### config.mk
export PLATFORM = asap7
export DESIGN_NAME = apb_completer_regfile
export DESIGN_NICKNAME = d
export VERILOG_FILES = /design/src/rtl/apb_pkg.sv /design/src/rtl/apb_regfile.sv /design/src/rtl/apb_completer_regfile.sv
export SDC_FILE = /design/constraint.sdc
export NUM_CORES = 1
export LEC_CHECK = 0
export ABC_CLOCK_PERIOD_IN_PS = 800
export BUFFER_PORTS_ARGS = -buffer_cell BUFx2_ASAP7_75t_R
export CORE_ASPECT_RATIO = 0.5
export CORE_MARGIN = 0.75
export CORE_UTILIZATION = 59
export CORNER = TC
export DETAILED_ROUTE_END_ITERATION = 10
export PLACE_DENSITY = 0.78
export SYNTH_ARGS = -nofsm -noshare
export SYNTH_HDL_FRONTEND = slang
export SYNTH_HIERARCHICAL = 1
export SYNTH_MINIMUM_KEEP_SIZE = 0
export SYNTH_SLANG_ARGS = --single-unit
### constraint.sdc
# times in ps, capacitances in fF
create_clock -name PCLK -period 800 [get_ports PCLK]
set_input_delay 40 -clock PCLK [delete_from_list [all_inputs] [get_ports PCLK]]
set_output_delay 40 -clock PCLK [all_outputs]
set_load 5 [all_outputs]
### src/rtl/apb_pkg.sv
// Shared types and helpers for the APB completer register file.
package apb_pkg;

  // Setup is a capture edge rather than a held state, so ST_SETUP is never entered.
  typedef enum logic [1:0] {
    ST_IDLE  = 2'd0,
    ST_SETUP = 2'd1,
    ST_WAIT  = 2'd2,
    ST_DONE  = 2'd3
  } apb_state_e;

  localparam logic RESP_OKAY = 1'b0;
  localparam logic RESP_ERR  = 1'b1;

  function automatic int idx_width(input int depth);
    return (depth > 1) ? $clog2(depth) : 1;
  endfunction

endpackage

### src/rtl/apb_regfile.sv
// Word storage with byte-lane write port and a registered read port that returns 0 when not reading.
module apb_regfile
  import apb_pkg::*;
#(
  parameter int DATA_WIDTH = 32,
  parameter int DEPTH      = 16,
  parameter int IDX_W      = idx_width(DEPTH)
) (
  input  logic                    i_clk,
  input  logic                    i_rst_n,
  input  logic                    i_wr_en,
  input  logic [IDX_W-1:0]        i_wr_idx,
  input  logic [DATA_WIDTH-1:0]   i_wr_data,
  input  logic [DATA_WIDTH/8-1:0] i_wr_strb,
  input  logic                    i_rd_en,
  input  logic [IDX_W-1:0]        i_rd_idx,
  output logic [DATA_WIDTH-1:0]   o_rd_data
);

  logic [DATA_WIDTH-1:0] r_mem [DEPTH];
  logic [DATA_WIDTH-1:0] r_rd_data;

  always_ff @(posedge i_clk or negedge i_rst_n) begin
    if (!i_rst_n) begin
      for (int i = 0; i < DEPTH; i++) r_mem[i] <= '0;
      r_rd_data <= '0;
    end else begin
      if (i_wr_en) begin
        for (int b = 0; b < DATA_WIDTH / 8; b++) begin
          if (i_wr_strb[b]) r_mem[i_wr_idx][8*b +: 8] <= i_wr_data[8*b +: 8];
        end
      end
      // Read samples the array before any same-edge write lands.
      r_rd_data <= i_rd_en ? r_mem[i_rd_idx] : '0;
    end
  end

  assign o_rd_data = r_rd_data;

endmodule

### src/rtl/apb_completer_regfile.sv
// APB completer: setup capture, programmable wait states, address error decode, register file access.
module apb_completer_regfile
  import apb_pkg::*;
#(
  parameter int ADDR_WIDTH  = 32,
  parameter int DATA_WIDTH  = 32,
  parameter int DEPTH       = 16,
  parameter int WAIT_STATES = 1
) (
  input  logic                    PCLK,
  input  logic                    PRESET,
  input  logic                    PSEL,
  input  logic                    PENABLE,
  input  logic                    PWRITE,
  input  logic [ADDR_WIDTH-1:0]   PADDR,
  input  logic [DATA_WIDTH-1:0]   PWDATA,
  input  logic [DATA_WIDTH/8-1:0] PSTRB,
  output logic [DATA_WIDTH-1:0]   PRDATA,
  output logic                    PREADY,
  output logic                    PSLVERR,
  output logic [1:0]              o_dbg_state
);

  localparam int STRB_W = DATA_WIDTH / 8;
  localparam int IDX_W  = idx_width(DEPTH);
  localparam logic [3:0] WS = 4'(WAIT_STATES);
  localparam logic [ADDR_WIDTH-1:0] ADDR_LIMIT = ADDR_WIDTH'(DEPTH * 4);

  // Handshake: the requester offers a transfer with PSEL&PENABLE held; it
  // completes on the rising edge where PREADY is also 1 (exactly one cycle).

  apb_state_e            r_state, w_next;
  logic [3:0]            r_cnt, w_cnt_next;
  logic                  r_write, r_err;
  logic [IDX_W-1:0]      r_idx;
  logic [DATA_WIDTH-1:0] r_wdata;
  logic [STRB_W-1:0]     r_strb;
  logic                  r_pready, r_pslverr;

  logic             w_setup, w_capture, w_complete, w_addr_err;
  logic             w_sel_write, w_sel_err, w_rd_en, w_wr_en;
  logic [IDX_W-1:0] w_sel_idx;

  assign w_setup    = PSEL && !PENABLE;
  assign w_addr_err = (PADDR[1:0] != 2'b00) || (PADDR >= ADDR_LIMIT);

  always_comb begin
    w_next     = r_state;
    w_cnt_next = r_cnt;
    w_capture  = 1'b0;
    w_complete = 1'b0;
    case (r_state)
      ST_IDLE: begin
        if (w_setup) w_capture = 1'b1;
      end
      ST_WAIT: begin
        if (!PSEL) begin
          w_next     = ST_IDLE;
          w_cnt_next = 4'd0;
        end else if (PENABLE) begin
          w_cnt_next = r_cnt - 4'd1;
          if (r_cnt <= 4'd1) w_next = ST_DONE;
        end
      end
      ST_DONE: begin
        if (w_setup) begin
          w_capture = 1'b1;
        end else begin
          w_next     = ST_IDLE;
          w_complete = PSEL && PENABLE;
        end
      end
      default: w_next = ST_IDLE;
    endcase
    if (w_capture) begin
      w_cnt_next = WS;
      w_next     = (WS == 4'd0) ? ST_DONE : ST_WAIT;
    end
  end

  // A zero-wait capture enters DONE on the same edge, so decode uses live inputs.
  assign w_sel_write = w_capture ? PWRITE : r_write;
  assign w_sel_err   = w_capture ? w_addr_err : r_err;
  assign w_sel_idx   = w_capture ? PADDR[IDX_W+1:2] : r_idx;
  assign w_rd_en     = (w_next == ST_DONE) && !w_sel_write && !w_sel_err;
  assign w_wr_en     = w_complete && r_write && !r_err;

  always_ff @(posedge PCLK or negedge PRESET) begin
    if (!PRESET) begin
      r_state   <= ST_IDLE;
      r_cnt     <= 4'd0;
      r_write   <= 1'b0;
      r_err     <= 1'b0;
      r_idx     <= '0;
      r_wdata   <= '0;
      r_strb    <= '0;
      r_pready  <= 1'b0;
      r_pslverr <= RESP_OKAY;
    end else begin
      r_state <= w_next;
      r_cnt   <= w_cnt_next;
      if (w_capture) begin
        r_write <= PWRITE;
        r_err   <= w_addr_err;
        r_idx   <= PADDR[IDX_W+1:2];
        r_wdata <= PWDATA;
        r_strb  <= PSTRB;
      end
      r_pready  <= (w_next == ST_DONE);
      r_pslverr <= ((w_next == ST_DONE) && w_sel_err) ? RESP_ERR : RESP_OKAY;
    end
  end

  apb_regfile #(
    .DATA_WIDTH (DATA_WIDTH),
    .DEPTH      (DEPTH),
    .IDX_W      (IDX_W)
  ) u_regfile (
    .i_clk     (PCLK),
    .i_rst_n   (PRESET),
    .i_wr_en   (w_wr_en),
    .i_wr_idx  (r_idx),
    .i_wr_data (r_wdata),
    .i_wr_strb (r_strb),
    .i_rd_en   (w_rd_en),
    .i_rd_idx  (w_sel_idx),
    .o_rd_data (PRDATA)
  );

  assign PREADY      = r_pready;
  assign PSLVERR     = r_pslverr;
  assign o_dbg_state = r_state;

endmodule

==> metrics <==
status complete, but fails checks; failing checks max-slew violations; Finished Core Util 0.647; vias in the first global route 25609; Clock Sinks 593; RSZ-0062 raised after global routing no; # diodes 0; Synth cell types 41; XOR/XNOR Fraction of Synth Area 0.000400; register clock-pin slew on the reported worst setup and hold paths 20 ps; ANT nets after route 0; placed cells approximately 3500; Bufs and invs on worst path 2; syn_area_per_cell around 0.16 sq um; switching power 515 uW; Crit path required time 873 ps; adder-cell area share of the yosys netlist 0.000300; register bit count reported by yosys about 600; Min-Delay Path Class primary input to flip-flop; final hold slack 6.23 ps; CTS Buf Count 28; Die Y 20.8 microns; via count 29185; Area contributors post-synth DFFASRHQNx1 (51%), OA21x2 (9.8%), AO21x1 (8.5%); Post-synth top flop DFFASRHQNx1; NumNets Final 3517; Worst-Skew Late Latency a little over 100 ps; synth cell count leaders DFFASRHQNx1 (593), AO21x1 (427), OA21x2 (421); Reg power frac 0.472; Port Buffers 108; Gate Count Post-Synth between 2000 and 3000; initial core utilization 0.593; post-synthesis compound-gate area fraction 0.229; Final Total Pwr 1.60 mW; Int Pwr 1.09 mW; gr ovfl total 0; clock skew 12.1 ps; die area slightly above 800 sq um; most frequent cell after synthesis DFFASRHQNx1; die width 40 microns; DR DRC count 0; DP HPWL 5.47 mm; M4 routed WL about 1.2 mm; cell area power density 3360 mW/mm^2; Combinational Power Share 0.157; DR pass1 iterations 4; critical path class flip-flop to flip-flop; fill cell count 3681; root buf cell BUFx8; final setup vio count 0; post-synthesis sequential area ratio 0.514; GPL Wtd Cong 0.553; final wirelength 9.13 mm; share of cells above drive strength 1 0.326; final setup TNS 0 ps; Post-Place Worst Slack 237 ps; Critical Path Slowest Stage Cell DFFASRHQNx1; setup ws final 191 ps; max_cap viols 0; Max Used Layer M5; slowest stage delay, CP around 90 ps; final hold violations 0; Clock power frac 0.371; DR WL M3 around 4.5 mm; FF+latch area 225 sq um; peak supply drop 2.58 mV; final non-filler cell total ~3600; synth warn 33; critical-path cell list XNOR2x1 > AND3x4 > AND2x2 > AO21x2 > INVx6 > BUFx3 > AO21x1 > AO222x2 > OAI22x1; period utilization 0.761; relative slew slack -0.0882; IO Pins 109; post-synthesis simple-gate area fraction 0.198; largest family of logic cells by synthesized area compound AO/OA/AOI/OAI gates; footprint of the multi-input gates approximately 190 sq um; mapped cell area 437 sq um; Area Overhead vs Synth 8.99%; crit path time final 609 ps; H-tree levels 1; Yosys top cell area share 0.514; placement-stage cell area 457 sq um; CP startpoint kind flip-flop; CP Capture Type flip-flop; Max Fclk 1.64 GHz; CTS tree built; delay-heaviest family, CP compound AO/OA/AOI/OAI gates; cell row count between 70 and 80; vias per cell around 8.0; Worst Tran Pin Value 348 ps; Arr. time, crit path 682 ps; wl on M2 3.22 mm; WL per Instance 2.51 microns; overall global routing resource usage 0.131; Leak 424 nW; largest net degree at the start of global routing about 260; maximum clock path buffer count 3; post-synth top area cell DFFASRHQNx1; ys async rst share 1.00; crit path max fanout 153; design area 477 sq um; fin. max-slew vios 89; Starting DRT DRC Count 943; global-route wire length before repair 14.1 mm; Sw Ratio 0.322; Core Footprint 737 sq um
[placed cells by master (no fill, tap or decap), drive strengths merged]
master	n
AND2	315
INV	99
AOI21	2
OA211	1
OAI22	32
AND5	1
NAND3	1
AO222	32
OR2	6
AO221	32
AND3	10
OR5	4
OR4	5
OAI21	2
NAND2	472
TIEHI	593
BUF	267
OA21	421
MAJ	1
AO21	427
NOR2	101
AND4	11
NOR3	1
XNOR2	1
AO22	34
DFFASRHQN	593
OR3	1
[layout make-up]
type | count | area share
Sequential cell | 593 | 0.472
Multi-Input combinational cell | 1913 | 0.392
Tie cell | 593 | 0.0544
Timing Repair Buffer | 225 | 0.0370
Clock buffer | 42 | 0.0232
Tap cell | 178 | 0.0109
Inverter | 90 | 0.00884
Clock inverter | 9 | 0.00150
[timing repair]
item | CTS | global route
endpoints found under the hold margin | 132 | 2
hold buffers | 98 | 2
setup buffers | 0 | 0
[cell families after synthesis]
| kind of cell | after synthesis |
|---|---|
| DFF | 593 |
| AOI/OAI and AO/OA | 983 |
| and+or+nand+nor | 928 |
| adders and majority gates | 1 |
| other | 2 |
| xor gates and xnor gates | 1 |
| buffers and inverters | 293 |
[sequential cells by signal, indices dropped and copies added, names as in the netlist]
signal	count
PSLVERR	1
u_regfile/r_mem	512
r_strb	4
r_write	1
u_regfile/o_rd_data	32
r_wdata	32
r_err	1
r_cnt	4
r_idx	4
o_dbg_state	1
PREADY	1
[worst reg2reg max path, delay by kind of cell (launching register included)]
kind                      cells  stage delay [ps]
AOI/OAI and AO/OA             4              121
buffers and inverters         2              210
DFF                           1               88
and+or+nand+nor               2              114
xor gates and xnor gates      1               46
[power by group through the flow]
| stage | clock, mW | combinational [mW] | sequential (mW) |
|---|---|---|---|
| finish | 0.594 | 0.252 | 0.756 |
| global placement | 0 | 0.239 | 0.776 |
| detailed placement | 0 | 0.240 | 0.776 |
| floorplan | 0 | 0.201 | 0.775 |
| CTS | 0.592 | 0.249 | 0.756 |
| global route | 0.618 | 0.265 | 0.755 |
[worst paths after layout]
path | slack (ps) | endpoint | depth (start not counted) | startpoint
max in group asynchronous | 669 | r_wdata[3]$_DFFE_PN0P_ | 5 | PRESET
min in group asynchronous | 7 | u_regfile/r_mem[186]$_DFFE_PN0P_ | 5 | PRESET
hold / removal | 6 | r_wdata[8]$_DFFE_PN0P_ | 5 | PWDATA[8]
setup reg to reg | 191 | u_regfile/o_rd_data[23]$_DFF_PN0_ | 9 | PREADY$_DFF_PN0_
hold reg to reg | 69 | u_regfile/r_mem[458]$_DFFE_PN0P_ | 2 | u_regfile/r_mem[458]$_DFFE_PN0P_
setup / recovery | 191 | u_regfile/o_rd_data[23]$_DFF_PN0_ | 9 | PREADY$_DFF_PN0_
[routing by layer]
metal	global-route usage	vias up
M7	0	-
M6	0	0
M5	0.0136	0
M4	0.0254	189
M3	0.267	2208
M2	0.337	16700
M1	-	10088
Power figures use the tool's default switching activity.
